$ cat src/rtl/muldiv_seq_pkg.sv
// Shared definitions for the iterative multiply/divide sequencer:
// FSM encoding, divide-by-zero result and the ALU opcode set.
package muldiv_seq_pkg;

  typedef enum logic [1:0] {
    MD_IDLE = 2'd0,
    MD_RUN  = 2'd1,
    MD_DONE = 2'd2
  } md_state_e;

  // Quotient returned for x/0; callers slice the low RV bits.
  localparam logic [31:0] MD_DIV0_RESULT = 32'hFFFF_FFFF;

  typedef enum logic [3:0] {
    OP_ADD  = 4'd0,
    OP_SUB  = 4'd1,
    OP_AND  = 4'd2,
    OP_OR   = 4'd3,
    OP_XOR  = 4'd4,
    OP_SLL  = 4'd5,
    OP_SRL  = 4'd6,
    OP_SRA  = 4'd7,
    OP_SLT  = 4'd8,
    OP_SLTU = 4'd9,
    OP_MUL  = 4'd10,
    OP_DIVU = 4'd11
  } alu_op_e;

endpackage

$ cat src/rtl/muldiv_seq_if.sv
// Execute-stage <-> multiply/divide sequencer handshake bundle.
interface muldiv_seq_if #(
  parameter int RV = 32
);
  logic          start;
  logic          is_div;
  logic [RV-1:0] a;
  logic [RV-1:0] b;
  logic [3:0]    rd_in;
  logic          kill;
  logic          busy;
  logic          done;
  logic [RV-1:0] result;
  logic [3:0]    rd_out;

  modport master (
    output start, is_div, a, b, rd_in, kill,
    input  busy, done, result, rd_out
  );

  modport slave (
    input  start, is_div, a, b, rd_in, kill,
    output busy, done, result, rd_out
  );
endinterface

$ cat src/rtl/muldiv_seq_step.sv
// One iteration of the sequencer datapath: shift-add for multiply,
// shift/compare/subtract (restoring) for unsigned divide.
module muldiv_step #(
  parameter int RV = 32
) (
  input  logic          is_div,
  input  logic [RV-1:0] op_a,
  input  logic [RV-1:0] op_b,
  input  logic [RV-1:0] acc,
  input  logic [RV-1:0] rem,
  output logic [RV-1:0] op_a_nx,
  output logic [RV-1:0] op_b_nx,
  output logic [RV-1:0] acc_nx,
  output logic [RV-1:0] rem_nx
);

  logic [RV:0] trial;
  logic [RV:0] diff;
  logic        ge;

  always_comb begin
    // Shifted remainder needs RV+1 bits: it can reach 2*divisor-1.
    trial   = {rem, op_a[RV-1]};
    diff    = trial - {1'b0, op_b};
    ge      = ~diff[RV];
    op_a_nx = op_a << 1;
    if (is_div) begin
      op_b_nx = op_b;
      rem_nx  = ge ? diff[RV-1:0] : trial[RV-1:0];
      acc_nx  = {acc[RV-2:0], ge};
    end else begin
      op_b_nx = op_b >> 1;
      rem_nx  = rem;
      acc_nx  = op_b[0] ? (acc + op_a) : acc;
    end
  end

endmodule

$ cat src/rtl/muldiv_seq.sv
// Iterative multiply/divide sequencer: captures operands on start, runs RV
// iterations, returns the low product or unsigned quotient with a done pulse.
module muldiv_seq
  import muldiv_seq_pkg::*;
#(
  parameter int RV = 32
) (
  input  logic        clk,
  input  logic        reset_n,
  muldiv_seq_if.slave io
);

  localparam int CW = $clog2(RV) + 1;

  md_state_e     state;
  md_state_e     state_nx;
  logic [CW-1:0] cnt;
  logic [RV-1:0] op_a;
  logic [RV-1:0] op_b;
  logic [RV-1:0] acc;
  logic [RV-1:0] rem;
  logic [RV-1:0] result_q;
  logic [3:0]    rd_q;
  logic [3:0]    rd_out_q;
  logic          is_div_q;

  logic [RV-1:0] op_a_nx;
  logic [RV-1:0] op_b_nx;
  logic [RV-1:0] acc_nx;
  logic [RV-1:0] rem_nx;

  logic launch;
  logic div0;
  logic done;

  assign launch = (state == MD_IDLE) && io.start && !io.kill;
  assign div0   = io.is_div && (io.b == '0);

  muldiv_step #(.RV(RV)) u_step (
    .is_div  (is_div_q),
    .op_a    (op_a),
    .op_b    (op_b),
    .acc     (acc),
    .rem     (rem),
    .op_a_nx (op_a_nx),
    .op_b_nx (op_b_nx),
    .acc_nx  (acc_nx),
    .rem_nx  (rem_nx)
  );

  always_comb begin
    state_nx = state;
    case (state)
      MD_IDLE: if (launch) state_nx = div0 ? MD_DONE : MD_RUN;
      MD_RUN: begin
        if (io.kill)              state_nx = MD_IDLE;
        else if (cnt == CW'(1))   state_nx = MD_DONE;
      end
      MD_DONE: state_nx = MD_IDLE;
      default: state_nx = MD_IDLE;
    endcase
  end

  always_ff @(posedge clk or negedge reset_n) begin
    if (!reset_n) state <= MD_IDLE;
    else          state <= state_nx;
  end

  // Counter, accumulator/remainder and the held result registers.
  always_ff @(posedge clk or negedge reset_n) begin
    if (!reset_n) begin
      cnt      <= '0;
      acc      <= '0;
      rem      <= '0;
      result_q <= '0;
      rd_out_q <= '0;
    end else begin
      if (launch) begin
        cnt <= CW'(RV);
        acc <= div0 ? MD_DIV0_RESULT[RV-1:0] : '0;
        rem <= '0;
      end else if (state == MD_RUN) begin
        cnt <= cnt - CW'(1);
        acc <= acc_nx;
        rem <= rem_nx;
      end
      if (done) begin
        result_q <= acc;
        rd_out_q <= rd_q;
      end
    end
  end

  // Operand shift registers carry no reset; they are loaded on every launch.
  always_ff @(posedge clk) begin
    if (launch) begin
      op_a     <= io.a;
      op_b     <= io.b;
      rd_q     <= io.rd_in;
      is_div_q <= io.is_div;
    end else if (state == MD_RUN) begin
      op_a <= op_a_nx;
      op_b <= op_b_nx;
    end
  end

  // A kill in the DONE cycle suppresses done and keeps the old result visible.
  assign done      = (state == MD_DONE) && !io.kill;
  assign io.done   = done;
  assign io.busy   = (state != MD_IDLE);
  assign io.result = done ? acc  : result_q;
  assign io.rd_out = done ? rd_q : rd_out_q;

endmodule
$ cat src/flat_wrapper.sv
// flat-port wrapper written by rule: the top's interface ports become plain ports
module muldiv_seq_flat import muldiv_seq_pkg::*;
#(
  parameter int RV = 32
)
  (clk, reset_n, io_start, io_is_div, io_a, io_b, io_rd_in, io_kill, io_busy, io_done, io_result, io_rd_out);
  muldiv_seq_if #(.RV(RV)) io_i ();
  input  logic clk;
  input  logic reset_n;
  input wire logic [$bits(io_i.start)-1:0] io_start;
  input wire logic [$bits(io_i.is_div)-1:0] io_is_div;
  input wire logic [$bits(io_i.a)-1:0] io_a;
  input wire logic [$bits(io_i.b)-1:0] io_b;
  input wire logic [$bits(io_i.rd_in)-1:0] io_rd_in;
  input wire logic [$bits(io_i.kill)-1:0] io_kill;
  output wire logic [$bits(io_i.busy)-1:0] io_busy;
  output wire logic [$bits(io_i.done)-1:0] io_done;
  output wire logic [$bits(io_i.result)-1:0] io_result;
  output wire logic [$bits(io_i.rd_out)-1:0] io_rd_out;
  assign io_i.start = io_start;
  assign io_i.is_div = io_is_div;
  assign io_i.a = io_a;
  assign io_i.b = io_b;
  assign io_i.rd_in = io_rd_in;
  assign io_i.kill = io_kill;
  assign io_busy = io_i.busy;
  assign io_done = io_i.done;
  assign io_result = io_i.result;
  assign io_rd_out = io_i.rd_out;
  muldiv_seq #(.RV(RV)) u_core (.clk(clk), .reset_n(reset_n), .io(io_i));
endmodule
$ cat config.mk
export PLATFORM = asap7
export DESIGN_NAME = muldiv_seq_flat
export DESIGN_NICKNAME = d
export VERILOG_FILES = /design/src/rtl/muldiv_seq_pkg.sv /design/src/rtl/muldiv_seq_if.sv /design/src/rtl/muldiv_seq_step.sv /design/src/rtl/muldiv_seq.sv /design/src/flat_wrapper.sv
export SDC_FILE = /design/constraint.sdc
export NUM_CORES = 1
export LEC_CHECK = 0
export CORE_MARGIN = 1
export CORE_UTILIZATION = 40
export CORNER = BC
export CTS_CLUSTER_DIAMETER = 30
export DETAILED_ROUTE_END_ITERATION = 7
export DONT_BUFFER_PORTS = 1
export GPL_TIMING_DRIVEN = 1
export PLACE_DENSITY = 0.62
export SYNTH_ARGS = -nofsm -noshare
export SYNTH_HDL_FRONTEND = slang
export SYNTH_SLANG_ARGS = --single-unit
$ cat constraint.sdc
# times in ps, capacitances in fF
create_clock -name clk -period 290 [get_ports clk]
set_input_delay 29 -clock clk [delete_from_list [all_inputs] [get_ports clk]]
set_output_delay 29 -clock clk [all_outputs]
set_load 5 [all_outputs]
$ cat asap7_excerpts/config.mk
# From asap7/config.mk (excerpt)
# A value set with ?= is a default, which the design's own settings replace.
export DONT_USE_CELLS          = *x1p*_ASAP7* *xp*_ASAP7*
export DONT_USE_CELLS          += SDF* ICG*
export PLACE_DENSITY ?= 0.60
export MIN_ROUTING_LAYER       ?= M2
export MIN_CLK_ROUTING_LAYER   ?= M4
export MAX_ROUTING_LAYER       ?= M7
$ cat asap7_excerpts/tech.lef
# From asap7/lef/asap7_tech_1x_201209.lef (excerpt)
LAYER M2
  TYPE ROUTING ;
  DIRECTION HORIZONTAL ;
  WIDTH 0.018 ;
  PITCH 0.045 0.036 ;
END M2
LAYER M3
  TYPE ROUTING ;
  DIRECTION VERTICAL ;
  PITCH 0.036 ;
  WIDTH 0.018 ;
END M3
LAYER M4
  TYPE ROUTING ;
  DIRECTION HORIZONTAL ;
  PITCH 0.048 ;
  WIDTH 0.024 ;
END M4
LAYER M5
  TYPE ROUTING ;
  DIRECTION VERTICAL ;
  PITCH 0.048 ;
  WIDTH 0.024 ;
END M5
LAYER M6
  TYPE ROUTING ;
  DIRECTION HORIZONTAL ;
  PITCH 0.064 ;
  WIDTH 0.032 ;
END M6
LAYER M7
  TYPE ROUTING ;
  DIRECTION VERTICAL ;
  PITCH 0.064 ;
  WIDTH 0.032 ;
  TYPE ROUTING ;
  DIRECTION VERTICAL ;
END M7
# From asap7/lef/asap7sc7p5t_28_R_1x_220121a.lef (excerpt)
SITE asap7sc7p5t
  CLASS CORE ;
  SIZE 0.054 BY 0.270 ;
END asap7sc7p5t
$ cat asap7_excerpts/setRC.tcl
# From asap7/setRC.tcl (excerpt)
# kohm/um and fF/um, for estimates until the routed wires are extracted.
set_layer_rc -layer M2 -resistance 4.62311E-02 -capacitance 1.84542E-01
set_layer_rc -layer M3 -resistance 3.63251E-02 -capacitance 1.53955E-01
set_layer_rc -layer M4 -resistance 2.03083E-02 -capacitance 1.89434E-01
set_layer_rc -layer M5 -resistance 1.93005E-02 -capacitance 1.71593E-01
set_layer_rc -layer M6 -resistance 1.18619E-02 -capacitance 1.76146E-01
set_layer_rc -layer M7 -resistance 1.25311E-02 -capacitance 1.47030E-01
set_wire_rc -signal -resistance 3.23151E-02 -capacitance 1.73323E-01
set_wire_rc -clock -resistance 5.13971E-02 -capacitance 1.44549E-01
$ cat asap7_excerpts/cells.lib
/* Excerpt of the cell library that the flow read, with its values unchanged. Cells: for some kinds
   of gate, the type with the most total area after synthesis of run 1. It also covers part of the
   worst setup path after layout of run 1. Some of that path's arcs have their delay table, in full.
   The other tables are samples, cut to their first index points. Units and nominal conditions, the
   same in each file, are given once. Everything else is left out. */
/* asap7/lib/NLDM/asap7sc7p5t_AO_RVT_FF_nldm_211120.lib.gz */
library (asap7sc7p5t_AO_RVT_FF_nldm_211120) {
  delay_model : table_lookup;
  capacitive_load_unit (1,ff);
  leakage_power_unit : "1pW";
  time_unit : "1ps";
  voltage_unit : "1V";
  input_threshold_pct_fall : 50;
  input_threshold_pct_rise : 50;
  nom_temperature : 0;
  nom_voltage : 0.77;
  output_threshold_pct_fall : 50;
  output_threshold_pct_rise : 50;
  slew_lower_threshold_pct_fall : 10;
  slew_lower_threshold_pct_rise : 10;
  slew_upper_threshold_pct_fall : 90;
  slew_upper_threshold_pct_rise : 90;
  operating_conditions (PVT_0P77V_0C) {
    process : 1;
    temperature : 0;
    voltage : 0.77;
  }
  cell (AOI21x1_ASAP7_75t_R) {
    area : 0.11664;
    leakage_power () {
      value : 80.7926;
    }
    pin (Y) {
      direction : output;
      function : "(!A1 * !B) + (!A2 * !B)";
    }
    pin (A1) {
      direction : input;
      capacitance : 1.23979;
    }
    pin (A2) {
      direction : input;
      capacitance : 1.08977;
    }
    pin (B) {
      direction : input;
      capacitance : 1.24162;
    }
  }
}
/* asap7/lib/NLDM/asap7sc7p5t_INVBUF_RVT_FF_nldm_220122.lib.gz */
library (asap7sc7p5t_INVBUF_RVT_FF_nldm_211120) {
  lu_table_template (delay_template_7x7_x1) {
    variable_1 : input_net_transition;
    variable_2 : total_output_net_capacitance;
  }
  cell (BUFx10_ASAP7_75t_R) {
    area : 0.20412;
    pin (Y) {
      direction : output;
      function : "A";
      timing () {
        related_pin : "A";
        timing_sense : positive_unate;
        timing_type : combinational;
        cell_fall (delay_template_7x7_x1) {
          index_1 ("5, 10, 20, 40, 80, 160, 320");
          index_2 ("5.76, 11.52, 23.04, 46.08, 92.16, 184.32, 368.64");
          values ( \
            "15.8289, 17.9918, 21.5712, 27.7819, 39.3631, 62.0046, 107.095", \
            "17.4576, 19.6198, 23.202, 29.4263, 41.002, 63.6441, 108.74", \
            "20.8897, 23.0289, 26.5795, 32.8028, 44.3868, 66.9552, 112.048", \
            "26.5554, 28.781, 32.426, 38.7152, 50.2992, 72.9324, 118.001", \
            "34.4097, 36.8139, 40.6709, 47.1225, 58.8231, 81.4444, 126.449", \
            "45.3563, 47.9265, 52.1035, 58.8488, 70.7194, 93.3192, 138.369", \
            "60.7827, 63.7239, 68.4157, 75.7286, 87.9632, 110.57, 155.526" \
          );
        }
      }
    }
    pin (A) {
      direction : input;
      capacitance : 1.3354;
    }
  }
}
/* asap7/lib/NLDM/asap7sc7p5t_OA_RVT_FF_nldm_211120.lib.gz */
library (asap7sc7p5t_OA_RVT_FF_nldm_211120) {
  cell (OA21x2_ASAP7_75t_R) {
    area : 0.10206;
    leakage_power () {
      value : 118.393;
    }
    pin (Y) {
      direction : output;
      function : "(A1 * B) + (A2 * B)";
    }
    pin (A1) {
      direction : input;
      capacitance : 0.618357;
    }
    pin (A2) {
      direction : input;
      capacitance : 0.64849;
    }
    pin (B) {
      direction : input;
      capacitance : 0.636321;
    }
  }
}
/* asap7/lib/NLDM/asap7sc7p5t_SIMPLE_RVT_FF_nldm_211120.lib.gz */
library (asap7sc7p5t_SIMPLE_RVT_FF_nldm_250407) {
  cell (XNOR2x2_ASAP7_75t_R) {
    area : 0.16038;
    cell_leakage_power : 154.365;
    leakage_power () {
      value : 154.365;
    }
    pin (Y) {
      direction : output;
      function : "(A * B) + (!A * !B)";
    }
    pin (A) {
      direction : input;
      capacitance : 1.08224;
    }
    pin (B) {
      direction : input;
      capacitance : 1.01434;
    }
  }
}
/* asap7/lib/NLDM/asap7sc7p5t_SEQ_RVT_FF_nldm_220123.lib */
library (asap7sc7p5t_SEQ_RVT_FF_nldm_220123) {
  lu_table_template (delay_template_7x7) {
    variable_1 : input_net_transition;
    variable_2 : total_output_net_capacitance;
  }
  power_lut_template (passive_power_template_7x1) {
    variable_1 : input_transition_time;
  }
  cell (DFFASRHQNx1_ASAP7_75t_R) {
    area : 0.37908;
    leakage_power () {
      value : 190.671;
    }
    pin (QN) {
      direction : output;
      function : "IQN";
      timing () {
        related_pin : "CLK";
        timing_sense : non_unate;
        timing_type : rising_edge;
        cell_fall (delay_template_7x7) {
          index_1 ("5, 10, 20, 40, 80, 160, 320");
          index_2 ("0.72, 1.44, 2.88, 5.76, 11.52, 23.04, 46.08");
          values ( \
            "36.5224, 40.4407, 46.7566, 56.3899, 71.9257, 99.6584, 153.253", \
            "38.0546, 41.9779, 48.2945, 57.9249, 73.4601, 101.169, 154.744", \
            "40.8568, 44.7739, 51.0991, 60.73, 76.2625, 103.966, 157.508", \
            "45.0069, 48.9207, 55.2367, 64.8754, 80.4174, 108.155, 161.747", \
            "50.5199, 54.4289, 60.7485, 70.3828, 85.9414, 113.695, 167.257", \
            "57.7569, 61.6462, 67.9493, 77.5765, 93.1119, 120.851, 174.49", \
            "66.8251, 70.6945, 76.9778, 86.5942, 102.135, 129.85, 183.41" \
          );
        }
      }
    }
    pin (CLK) {
      direction : input;
      capacitance : 0.503152;
      internal_power () {
        when : "(!D * !RESETN * !SETN * !QN)";
        rise_power (passive_power_template_7x1) {
          index_1 ("5, 10, 20");
          values ( \
            "0.3345, 0.32966, 0.324972" \
          );
        }
      }
    }
    pin (D) {
      direction : input;
      capacitance : 0.623429;
    }
    pin (RESETN) {
      direction : input;
      capacitance : 0.802909;
    }
    pin (SETN) {
      direction : input;
      capacitance : 1.16446;
    }
    ff (IQN,IQNN) {
      clear : "!SETN";
      clocked_on : "CLK";
      next_state : "!D";
      preset : "!RESETN";
    }
  }
}
# After elaboration in Yosys (flattened, before gate mapping)
# Cells that the tools add are included.
dict set report totals {
  ff_bits 177
  latch_bits 0
  ramBits 0
  romBits 0
  inputBits 73
  out_inout_bits 38
  wordCells 58
  mem_count 0
}
dict set report classes {
  addsub 3
  multipliers 0
  div 0
  magnitude_cmp 0
  n_eq_ne 6
  shift 0
  mux 23
  n_bitwise 1
  n_reduce_logical 15
}
# operator count
set ops {}
lappend ops {{2-to-1 mux 32 bit} 15}
lappend ops {{subtractor 33 x 32 -> 33 bit} 1}
lappend ops {{adder 32 bit} 1}
lappend ops {{zero test 32 bit} 1}
lappend ops {{2-to-1 mux 6 bit} 2}
lappend ops {{2-to-1 mux 2 bit} 4}
lappend ops {{AND reduction 2 bit} 4}
lappend ops {{equality test 6 x 1 -> 1 bit, second input constant} 1}
lappend ops {{nonzero test 2 bit} 3}
lappend ops {{subtractor 6 x 1 -> 6 bit, second input constant} 1}
lappend ops {{logical AND 1 bit} 4}
lappend ops {{2-to-1 mux 4 bit} 1}
lappend ops {{case mux 2 bit (2 select lines)} 1}
lappend ops {{inequality test 3 x 2 -> 1 bit, second input constant} 1}
lappend ops {{nonzero test 3 bit} 1}
lappend ops {{equality test 2 x 1 -> 1 bit, second input constant} 1}
lappend ops {{equality test 2 bit, second input constant} 1}
lappend ops {{zero test 2 bit} 1}
lappend ops {{inequality test 2 x 1 -> 1 bit, second input constant} 1}
lappend ops {{inequality test 2 bit, second input constant} 1}
lappend ops {{zero test 1 bit} 1}
lappend ops {{inverter 1 bit} 1}

# Depth between registers and ports, before layout
# Gate-level depths: netlist of run 1.
dict set report depth {
  ltp_word 5
  mapped_depth 13
  depth_no_buf 11
}

# Modules after synthesis
# Synthesis of run 1 repeated with hierarchy kept, for this count alone.
dict set report hier_totals {
  cells_unflattened 1785
  area_unflattened_um2 221.558
}
# mod n_inst cells_per_inst area_per_inst_um2 seq_area_each_um2
set by_module_without_submodules {}
lappend by_module_without_submodules {muldiv_step 1 1067 114.161 0.000}
lappend by_module_without_submodules {muldiv_seq 1 718 107.396 61.061}

# Worst setup path before layout of run 1
# No wires, ideal clock.
dict set report synth_timing {
  path_kind {register to register}
  from {reg u_core.acc[0]}
  to {reg u_core.acc[24]}
  arrival_ps 281.7
  t_required_ps 275.0
  setup_slack_ps -6.7
  stages_incl_launch_ff 12
  path_buffers 0
  path_cell_list {DFFASRHQNx1 -> NOR2x1 -> FAx1 -> MAJx2 -> MAJx2 -> OR3x1 -> AND2x2 -> OA211x2 -> OR5x1 -> AND4x1 -> OA21x2 -> AOI21x1}
}
dict set report synth_between {
  elab_chain_len 5
}
# element line_no
set synth_lines {}
lappend synth_lines {{start: declaration} muldiv_seq.sv:20} ;# logic [RV-1:0] acc;
lappend synth_lines {{start signal: assignment} muldiv_seq.sv:80} ;# acc <= div0 ? MD_DIV0_RESULT[RV-1:0] : '0;
lappend synth_lines {{start signal: assignment} muldiv_seq.sv:84} ;# acc <= acc_nx;
lappend synth_lines {{adder 32 bit} muldiv_seq_step.sv:34} ;# acc_nx = op_b[0] ? (acc + op_a) : acc;
lappend synth_lines {{2-to-1 mux 32 bit} muldiv_seq_step.sv:34}
lappend synth_lines {{2-to-1 mux 32 bit} muldiv_seq_step.sv:27} ;# if (is_div) begin
lappend synth_lines {{2-to-1 mux 32 bit} muldiv_seq.sv:82} ;# end else if (state == MD_RUN) begin
lappend synth_lines {{2-to-1 mux 32 bit} muldiv_seq.sv:78} ;# if (launch) begin
# Every way passes these cells. The select of a mux whose other input is x is not followed.
# A chain may end at the register's enable or synchronous reset.

# Final worst setup path of run 1
dict set report layout_timing {
  from {reg u_core.state[1]}
  to {out io_result[27]}
}
dict set report layout_between {
  elab_chain_len 3
}
# element line_no
set layout_lines {}
lappend layout_lines {{start: declaration} muldiv_seq.sv:15} ;# md_state_e state;
lappend layout_lines {{start signal: assignment} muldiv_seq.sv:66} ;# else state <= state_nx;
lappend layout_lines {{equality test 2 bit} muldiv_seq.sv:108} ;# assign done = (state == MD_DONE) && !io.kill;
lappend layout_lines {{logical AND 1 bit} muldiv_seq.sv:108}
lappend layout_lines {{2-to-1 mux 32 bit} muldiv_seq.sv:111} ;# assign io.result = done ? acc : result_q;
lappend layout_lines {{end: declaration} flat_wrapper.sv:18} ;# output wire logic [$bits(io_i.result)-1:0] io_result;
# Every way passes these cells.

# Cells and area after synthesis of run 1, for the excerpt's cell types
# cell_type count area_um2
set synth_cells_by_type {}
lappend synth_cells_by_type {DFFASRHQNx1 108 40.941}
lappend synth_cells_by_type {OA21x2 98 10.002}
lappend synth_cells_by_type {AOI21x1 84 9.798}
lappend synth_cells_by_type {XNOR2x2 61 9.783}
lappend synth_cells_by_type {{other types (43)} 1133 128.552}
lappend synth_cells_by_type {{all cells} 1484 199.075}

# Worst setup path after layout of run 1, arc by arc
# Loads are pin plus wire capacitance. Wire resistance can move a delay away from a plain table lookup.
dict set report layout_path_start {
  path_kind {register to output}
  launch_clock_arrival_ps 63.2
}
# cell_type pins edges wire_delay_in_ps input_transition_ps output_load_fF cell_delay_ps
set layout_path_arcs {}
lappend layout_path_arcs {DFFASRHQNx1 {CLK to QN} {rise to fall} 0.0 11.5 5.37 56.7}
lappend layout_path_arcs {OR3x1 {B to Y} {fall to fall} 0.4 40.5 2.97 33.2}
lappend layout_path_arcs {BUFx10 {A to Y} {fall to fall} 0.3 20.6 53.32 22.3}
lappend layout_path_arcs {NAND2x1 {B to Y} {fall to rise} 56.6 178.6 0.80 28.0}
lappend layout_path_arcs {OA21x2 {B to Y} {rise to rise} 0.1 30.6 6.10 27.5}
dict set report layout_capture {
  arrival_ps 289.1
  t_required_ps 261.0
  setup_slack_ps -28.1
}

==> results.yml, run 1 <==
status:
  status: "finished with violations"
  violations: "setup timing"
clock_tree:
  cts_buffers: 17
  cts.sink_count: 177
  clk_latency_ps: 66
  htree_levels: 4
  cts_root_buf: "BUFx8"
  tritoncts: "built"
  cts_buffer_depth: 2
  path_clk_slew_ps: 12
synth:
  ys_async_sr_fraction: 0.610
  synth_area_per_cell_sq_um: 0.134
  synth_ff_type: "DFFASRHQNx1"
  yosys_warnings: 1
  ys_seq_area_frac: 0.307
  synthesis.area_sq_um: 199
  ys_ff_latch: 177
  ys_types: 47
  netlist_instances: 1484
detailed_routing:
  wire_per_inst_microns: 2.46
  drtIter0Drc: 406
  drt-pass1-iter-count: 5
  totalWireLength_microns: 5030
  drcViolationCount: 0
  vias: 15900
  vias_per_cell: 7.79
  antenna_left: 0
min_path:
  holdCritPathClass: "input pin to register"
  hold_depth: 4
  hp-start: "io_b[26]"
  holdPathEnd: "u_core.op_b[26]"
critical_path:
  r2r_start: "u_core.op_b[0]"
  critPathTopFamily: "simple AND/OR/NAND/NOR gates"
  cp-start-kind: "register"
  worstPathCellList: "OR3x1, BUFx10, NAND2x1, OA21x2"
  r2r-end: "u_core.rem[6]"
  reg2reg_depth: 12
  crit_required_ps: 261
  cp-end-kind: "primary output"
  crit_start: "u_core.state[1]"
  path_class: "register to primary output"
  path_buf_inv: 1
  cp_max_fo: 43
  max_stage_delay_ps: 57
  slowest_stage: "DFFASRHQNx1"
  r2r_slack_ps: 2
  worstPathArrival_ps: 289
placement:
  globalplace.congestion: 0.580
  port_buffers: 0
  dp_hpwl_microns: 3630
  dpl.cell_count: 1776
cells_and_area:
  fillers: 2450
  multi_input_area_sq_um: 125
  regArea_sq_um: 61.1
  num_antenna_cells: 0
  final_core_util: 0.482
  drive_gt1_frac: 0.481
  nets: 1945
  syn_to_final_growth_pct: 19.4
  instances_no_fill: 2047
timing:
  rsz0062_at_grt: "yes"
  finalHoldViolCount: 0
  worst_pin_slew_ps: 214
  setup_violations: 26
  setup_ws_ps: -28.1
  hold_ws_ps: 5.79
  max_freq_mhz: 3140
  maxSlewHeadroom: 0.332
  final_max_slew_viol_count: 0
  finalClockSkew_ps: 8.41
  finalCritPeriodShare: 1.10
  fin_crit_ps: 318
floorplan:
  ioPinCount: 111
  die_area_sq_um: 591
  die_y_microns: 24.3
  fp.dieW_microns: 24.3
  core_sq_um: 493
  initial_core_util: 0.404
  row_count: 82
pwr:
  ir_drop_uv: 12100
  power_density_nw_per_um2: 33300
  power_mw: 7.91
  p_leak_nw: 153
global_route:
  grt_pass1_vias: 14400
  track_usage: 0.102
  grt-ovfl-total: 0
  grt_max_degree: 87
  grt_pass1_wl_microns: 7640
job:
  drv_cap: 0
## layout by cell type, fill, tap and decap left out, types with 5 or more instances in the layout
master / count
OA21x2: 98
AO21x1: 61
OA31x2: 6
AO31x2: 8
OA22x2: 5
AO221x1: 42
AOI211x1: 7
OA211x2: 56
AO32x1: 34
AO22x1: 15
NAND3x1: 7
OR4x1: 11
XOR2x2: 46
AND3x1: 74
NOR3x1: 5
XNOR2x2: 61
BUFx6f: 10
MAJx2: 39
DFFHQNx1: 68
TIEHIx1: 108
NOR2x1: 16
BUFx2: 225
XNOR2x1: 15
OR3x1: 31
DFFASRHQNx1: 108
OR2x2: 45
BUFx3: 132
INVx1: 104
OAI21x1: 42
AND2x2: 110
AND4x1: 22
INVx5: 6
NAND2x1: 93
AOI22x1: 17
AO21x2: 7
BUFx16f: 16
AOI21x1: 84
## tightest hold or removal path: cells and delay by family
kind,cells,cell delay (ps)
AO/OA/AOI/OAI,2,24
AND/OR/NAND/NOR,1,12
buffers and inverters,1,11
## layer usage
metal | GRT usage | wire length (microns) | vias up
M7 | 0 | 0 | -
M6 | 0 | 0 | 0
M5 | 0.0226 | 118 | 0
M4 | 0.0248 | 456 | 106
M3 | 0.214 | 2520 | 872
M2 | 0.235 | 1930 | 9041
M1 | - | - | 5922
## report_power, final
part           switching, mW  total, mW  internal (mW)
combinational           2.41       4.93           2.53
clock                  0.443       1.08          0.636
sequential             0.404       1.89           1.49
total                   3.25       7.91           4.65
## cells in the mapped netlist (16+ instances only)
cell type | instances | area (sq um)
AO22x1 | 16 | 2.10
XOR2x2 | 46 | 7.38
DFFHQNx1 | 69 | 20.1
AO21x1 | 63 | 5.51
NAND2x1 | 94 | 8.22
AOI22x1 | 17 | 2.48
NOR2x1 | 16 | 1.40
OA211x2 | 56 | 6.53
MAJx2 | 39 | 5.12
OA21x2 | 98 | 10.0
XNOR2x2 | 61 | 9.78
AO32x1 | 34 | 3.97
OR3x1 | 31 | 2.71
INVx1 | 106 | 4.64
AND4x1 | 23 | 2.35
BUFx2 | 90 | 6.56
AO221x1 | 43 | 6.27
AND2x2 | 111 | 9.71
AND3x1 | 75 | 6.56
OR2x2 | 46 | 4.02
AOI21x1 | 84 | 9.80
DFFASRHQNx1 | 108 | 40.9
OAI21x1 | 42 | 4.90
## area by class of cell
| cell class | instances | share of cell area |
|---|---|---|
| sequential | 177 | 0.257 |
| tap | 164 | 0.0201 |
| inverter | 106 | 0.0196 |
| clock inverter | 12 | 0.00503 |
| multi-input combinational | 1090 | 0.526 |
| tie | 108 | 0.0199 |
| clock buffer | 20 | 0.0256 |
| timing repair buffer | 370 | 0.126 |
## through the flow
step                worst slack [ps]  TNS (ps)  instance area (sq um)
floorplan                      -5.45      -101                    204
global placement               -3.40     -5.06                    212
detailed placement             -7.75     -59.3                    212
CTS                            -2.35     -2.35                    235
global route                   -27.5      -457                    238
finish                         -28.1      -427                    238
## timing repair
action                                 4_1_cts  5_1_grt
setup endpoints to repair                   32       52
pin swaps                                    8       12
endpoints found under the hold margin      179       37
hold buffers                               207       19
setup buffers                                5        8
## flip-flops by register name, summed over array words and instances, names as in the netlist
register / flops
u_core.acc: 32
u_core.op_a: 32
u_core.op_b: 32
u_core.rem: 32
u_core.result_q: 32
u_core.cnt: 6
u_core.rd_out_q: 4
u_core.rd_q: 4
u_core.state: 2
u_core.is_div_q: 1
## worst max path at each step
stage	to	slack (ps)	cells after the start
2_1_floorplan	u_core.rem[3]	-5	13
3_3_place_gp	u_core.rem[6]	-3	10
5_1_grt	io_result[27]	-27	4
4_1_cts	u_core.acc[24]	-2	11
6_report	io_result[27]	-28	4
3_5_place_dp	u_core.rem[6]	-8	10
## logic make-up after synthesis
logic type / count (synthesis) / synth area share
xor+xnor: 122 / 0.0994
compound gates: 500 / 0.303
fa+ha+maj: 41 / 0.0278
flops: 177 / 0.307
buf+inv: 216 / 0.0668
simple gates: 427 / 0.196
other cells: 1 / 0.000220
No activity file was read; power rests on OpenSTA's default activity.
==> inputs of run 2 (changes only) <==
--- a/config.mk
+++ b/config.mk
@@ -5,6 +5,7 @@
 export SDC_FILE = /design/constraint.sdc
 export NUM_CORES = 1
 export LEC_CHECK = 0
+export CORE_ASPECT_RATIO = 0.7
 export CORE_MARGIN = 1
 export CORE_UTILIZATION = 40
 export CORNER = BC
==> results.yml, run 2 (synthesized netlist as in run 1, its figures left out) <==
detailed_routing:
  drtIter0Drc: 381
  drcViolationCount: 0
  totalWireLength_microns: 5160
  drt-pass1-iter-count: 7
  wire_per_inst_microns: 2.54
  antenna_left: 0
  vias_per_cell: 7.89
  vias: 16000
placement:
  dp_hpwl_microns: 3720
  globalplace.congestion: 0.604
  place_area_sq_um: 213
  port_buffers: 0
  post-place-ws_ps: -2.03
global_route:
  use_m4: 0.0361
  busiest_layer: "M2"
  grt_max_degree: 101
  gr-usage-m3: 0.174
  globalRoutem2Util: 0.281
  track_usage: 0.103
  grt_pass1_wl_microns: 7750
  grt_pass1_vias: 14100
  grt-ovfl-total: 0
timing:
  finalCritPeriodShare: 1.01
  finalClockSkew_ps: 5.88
  setup_violations: 6
  tns_ps: -8.70
  maxSlewHeadroom: -0.206
  worst_pin_slew_ps: 386
  final_max_slew_viol_count: 35
  max_freq_mhz: 3410
  fin_crit_ps: 293
  finalHoldViolCount: 0
  hold_ws_ps: 0.889
  setup_ws_ps: -3.38
  rsz0062_at_grt: "yes"
clock_tree:
  cts_buffers: 17
  cts_buffer_depth: 2
  cts.sink_count: 177
  path_clk_slew_ps: 12
  tritoncts: "built"
  htree_levels: 4
  clk_latency_ps: 63
  cts_root_buf: "BUFx8"
critical_path:
  path_class: "register to register"
  slowest_stage: "DFFASRHQNx1"
  cp-start-kind: "register"
  worstPathCellList: "XNOR2x1, AND2x2, AO32x1, AO221x1, AOI221x1, AOI21x1, BUFx6f, OA211x2, XNOR2x2, AO32x1"
  max_stage_delay_ps: 52
  cp_common_cell: "AO32x1"
  crit_required_ps: 337
  cp_max_fo: 13
  worstPathArrival_ps: 340
  cp-end-kind: "register"
floorplan:
  die_area_sq_um: 592
  row_count: 68
  die_y_microns: 20.7
  fp.dieW_microns: 28.7
  ioPinCount: 111
  core_sq_um: 489
  initial_core_util: 0.407
cells_and_area:
  multi_input_area_sq_um: 125
  syn_to_final_growth_pct: 19.3
  finalInstanceArea_sq_um: 238
  num_antenna_cells: 0
  drive_gt1_frac: 0.474
  final_cell_mix: "188 x BUFx2, 140 x BUFx3, 110 x AND2x2, 108 x DFFASRHQNx1, 108 x TIEHIx1"
  regArea_sq_um: 61.1
  final_common_cell: "BUFx2"
  nets: 1922
  fillers: 2528
min_path:
  holdCritPathClass: "input pin to asynchronous set/reset pin"
pwr:
  ir_drop_uv: 11600
  p_leak_nw: 154
  power_density_nw_per_um2: 33200
status:
  violations: "slew limit, setup timing"
  status: "finished with violations"
job:
  drv_cap: 0
[run 2: layout make-up]
type                       instances  area share
clock buffer                      21      0.0251
clock inverter                    11     0.00816
inverter                         106      0.0198
multi-input combinational       1090       0.526
sequential                       177       0.257
tap                              171      0.0210
tie                              108      0.0199
timing repair buffer             347       0.123
[run 2: worst max-delay path: cells and delay by family, from the launching register on]
family	cells	cell delay, ps
xor gates and xnor gates	2	43
AOI/OAI and AO/OA	6	136
and+or+nand+nor	1	18
buffers and inverters	1	21
DFF	1	52
[run 2: layer usage]
layer	vias up	wire (microns)
M7	-	0
M2	8861	2240
M3	1175	2140
M6	0	0
M4	107	669
M1	5875	-
M5	0	100
[run 2: power by group]
part | total [mW] | internal, mW | leakage, nW | switching [mW]
Clock | 1.06 | 0.615 | 6.84 | 0.440
Sequential | 1.89 | 1.49 | 22.8 | 0.397
Combinational | 4.94 | 2.52 | 124 | 2.42
[run 2: through the flow]
step | utilization | instances | power [mW]
6_report | 0.486 | 2031 | 7.89
5_1_grt | 0.486 | 2031 | 8.14
4_1_cts | 0.482 | 2018 | 7.83
3_5_place_dp | 0.436 | 1792 | 6.60
3_3_place_gp | 0.436 | 1792 | 6.56
2_1_floorplan | - | 1591 | 6.00
[run 2: path summary, 6_finish.rpt]
kind,cells past startpoint,slack [ps],startpoint,endpoint
worst max-delay path,10,-3,u_core.rem[18],u_core.rem[6]
worst min-delay path,3,0.9,reset_n,u_core.result_q[28]
worst max register to register,10,-3,u_core.rem[18],u_core.rem[6]
worst min register to register,1,44,u_core.acc[31],u_core.acc[31]
max in group asynchronous,3,172,reset_n,u_core.acc[24]
min in group clk,4,3,io_b[26],u_core.op_b[26]
[run 2: timing repair]
action | CTS | global route
hold buffers | 188 | 0
endpoints found under the hold margin | 179 | 0
pin swaps | 16 | 26
setup buffers | 6 | 9
cloned | 0 | 4
setup endpoints to repair | 50 | 66
==> inputs of run 3 (changes only) <==
--- a/config.mk
+++ b/config.mk
@@ -6,7 +6,7 @@
 export NUM_CORES = 1
 export LEC_CHECK = 0
 export CORE_ASPECT_RATIO = 0.7
-export CORE_MARGIN = 1
+export CORE_MARGIN = 1.2
 export CORE_UTILIZATION = 40
 export CORNER = BC
 export CTS_CLUSTER_DIAMETER = 30
@@ -16,4 +16,6 @@
 export PLACE_DENSITY = 0.62
 export SYNTH_ARGS = -nofsm -noshare
 export SYNTH_HDL_FRONTEND = slang
+export SYNTH_HIERARCHICAL = 1
+export SYNTH_MINIMUM_KEEP_SIZE = 0
 export SYNTH_SLANG_ARGS = --single-unit
==> results.yml, run 3 <==
critical_path:
  worstPathArrival_ps: 386
  slowest_stage: "OR3x2"
  path_class: "register to register"
  crit_start: "u_core/op_a[31]"
  reg2reg_depth: 14
  r2r_slack_ps: -40
  cp-start-kind: "register"
  worstPathCellList: "INVx1, INVx1, AND2x4, FAx1, MAJx2, OA211x2, AO211x2, AND5x2, NOR3x2, OR3x2, BUFx6f, OA211x2, AO221x1, AO21x1"
  r2r-end: "u_core/rem[19]"
  cp_max_fo: 12
  endpoint: "u_core/rem[19]"
  cp-end-kind: "register"
  crit_required_ps: 346
  max_stage_delay_ps: 38
  r2r_start: "u_core/op_a[31]"
timing:
  maxSlewHeadroom: 0.407
  final_max_slew_viol_count: 0
  setup_ws_ps: -39.8
  hold_ws_ps: 4.50
  finalCritPeriodShare: 1.14
  finalHoldViolCount: 0
  worst_pin_slew_ps: 190
  tns_ps: -1080
  rsz0062_at_grt: "yes"
  fin_crit_ps: 330
  setup_violations: 48
  finalClockSkew_ps: 7.86
  max_freq_mhz: 3030
clock_tree:
  cts_root_buf: "BUFx8"
  cts.sink_count: 177
  cts_buffers: 17
  tritoncts: "built"
  clk_latency_ps: 64
  path_clk_slew_ps: 12
  cts_buffer_depth: 2
  htree_levels: 4
floorplan:
  initial_core_util: 0.406
  ioPinCount: 111
  fp.dieW_microns: 30.5
  core_sq_um: 546
  row_count: 72
  die_y_microns: 22.1
  die_area_sq_um: 674
global_route:
  grt_pass1_vias: 16600
  grt_max_degree: 68
  grt-ovfl-total: 0
  track_usage: 0.104
  grt_pass1_wl_microns: 8930
min_path:
  holdCritPathClass: "input pin to register"
detailed_routing:
  vias: 19200
  drcViolationCount: 0
  drtIter0Drc: 504
  wire_per_inst_microns: 2.41
  antenna_left: 0
  drt-pass1-iter-count: 4
  vias_per_cell: 7.81
  totalWireLength_microns: 5930
synth:
  synthesis.area_sq_um: 222
  netlist_instances: 1785
  ys_types: 54
  yosysMostFrequentCell: "AO21x1"
  ys_ff_latch: 177
  synth_ff_type: "DFFASRHQNx1"
  ys_async_sr_fraction: 0.610
  synth_area_per_cell_sq_um: 0.124
  ys_top_cells_by_count: "229 x AO21x1, 207 x INVx1, 189 x AND2x2, 140 x BUFx2, 108 x DFFASRHQNx1"
  netlist.area_leader.share: 0.185
  ys_seq_area_frac: 0.276
  yosys_warnings: 34
  yosys.area.top_type: "DFFASRHQNx1"
  synth_area_leaders: "DFFASRHQNx1 18%, DFFHQNx1 9.1%, AO21x1 9.0%"
job:
  drv_cap: 0
cells_and_area:
  final_common_cell: "BUFx3"
  drive_gt1_frac: 0.492
  nets: 2337
  syn_to_final_growth_pct: 22.7
  final_core_util: 0.498
  num_antenna_cells: 0
  final_cell_mix: "285 x BUFx3, 220 x AO21x1, 197 x BUFx2, 190 x INVx1, 183 x AND2x2"
pwr:
  ir_drop_uv: 9300
  p_leak_nw: 182
  power_mw: 9.76
  power_density_nw_per_um2: 35900
status:
  violations: "setup timing"
  status: "finished with violations"
placement:
  globalplace.congestion: 0.591
  dp_hpwl_microns: 4240
  port_buffers: 0
  post-place-ws_ps: -36.8
==> run 3: cell types whose count changed in the layout (fill, tap and decap cells not counted), sizes merged, moves of 33 or more <==
cell | previous run | this run
AND2 | 112 | 190
AO21 | 68 | 229
AO32 | 34 | 77
AOI21 | 84 | 18
BUF | 368 | 536
INV | 113 | 214
OA21 | 98 | 61
OA211 | 56 | 23
OAI21 | 42 | 2
==> run 3: critical path, delay by kind of cell, from the launching register on <==
family          cells  cell delay, ps
compound gates      5             104
flops               1              35
fa+ha+maj           2              42
simple gates        4              93
buf+inv             3              42
==> run 3: logic make-up (layout without fill, tap and decap cells) <==
logic type / count (synthesis) / count (layout) / synth area share
AO/OA/AOI/OAI: 547 / 547 / 0.289
other: 2 / 109 / 0.000395
buffers and inverters: 368 / 751 / 0.0964
adder cells (fa/ha/maj): 47 / 47 / 0.0285
AND/OR/NAND/NOR: 518 / 518 / 0.219
XOR/XNOR: 126 / 126 / 0.0916
flip-flops: 177 / 177 / 0.276
==> run 3: worst min-delay path by stage <==
stage,start,endpoint,cells past startpoint
after floorplan,reset_n,u_core/acc[0],0
after global placement,reset_n,u_core/acc[24],0
after detailed placement,reset_n,u_core/acc[22],0
after CTS,io_b[0],u_core/op_b[0],4
after global routing,io_a[16],u_core/op_a[16],4
final,io_rd_in[3],u_core/rd_q[3],4
==> run 3: cell type report <==
type                       instances  area (sq um)
tap                              181          5.28
fill                            2790           274
multi-input combinational       1238           140
clock inverter                     8         0.919
tie                              109          4.77
clock buffer                      24          6.88
sequential                       177          61.1
inverter                         207          9.32
timing repair buffer             512          43.7
==> run 3: timing repair <==
item                       CTS  global route
pin swaps                   52            47
hold buffers               198             0
setup endpoints to repair   85            63
cloned                       1             0
setup buffers               20            14
hold endpoints to repair   179             0
==> run 3: through the flow <==
step	instances	instance area, sq um
after floorplan	1892	227
after global placement	2191	245
after detailed placement	2191	245
after CTS	2442	270
after global routing	2456	272
final	2456	272
==> run 3: layer usage <==
metal / global-route usage / share of wire / routed length, microns / vias to the layer above
M6: 0 / 0 / 0 / 0
M4: 0.0302 / 0.12 / 725 / 98
M5: 0.0204 / 0.019 / 111 / 0
M2: 0.280 / 0.43 / 2570 / 10600
M7: 0 / 0 / 0 / -
M3: 0.182 / 0.42 / 2520 / 1339
M1: - / - / - / 7091
==> run 3: power breakdown <==
part | leakage (nW) | switching, mW | internal, mW | total [mW]
clock network | 7.43 | 0.425 | 0.699 | 1.12
logic | 152 | 3.28 | 3.81 | 7.09
registers | 22.7 | 0.133 | 1.41 | 1.55
total | 182 | 3.83 | 5.93 | 9.76
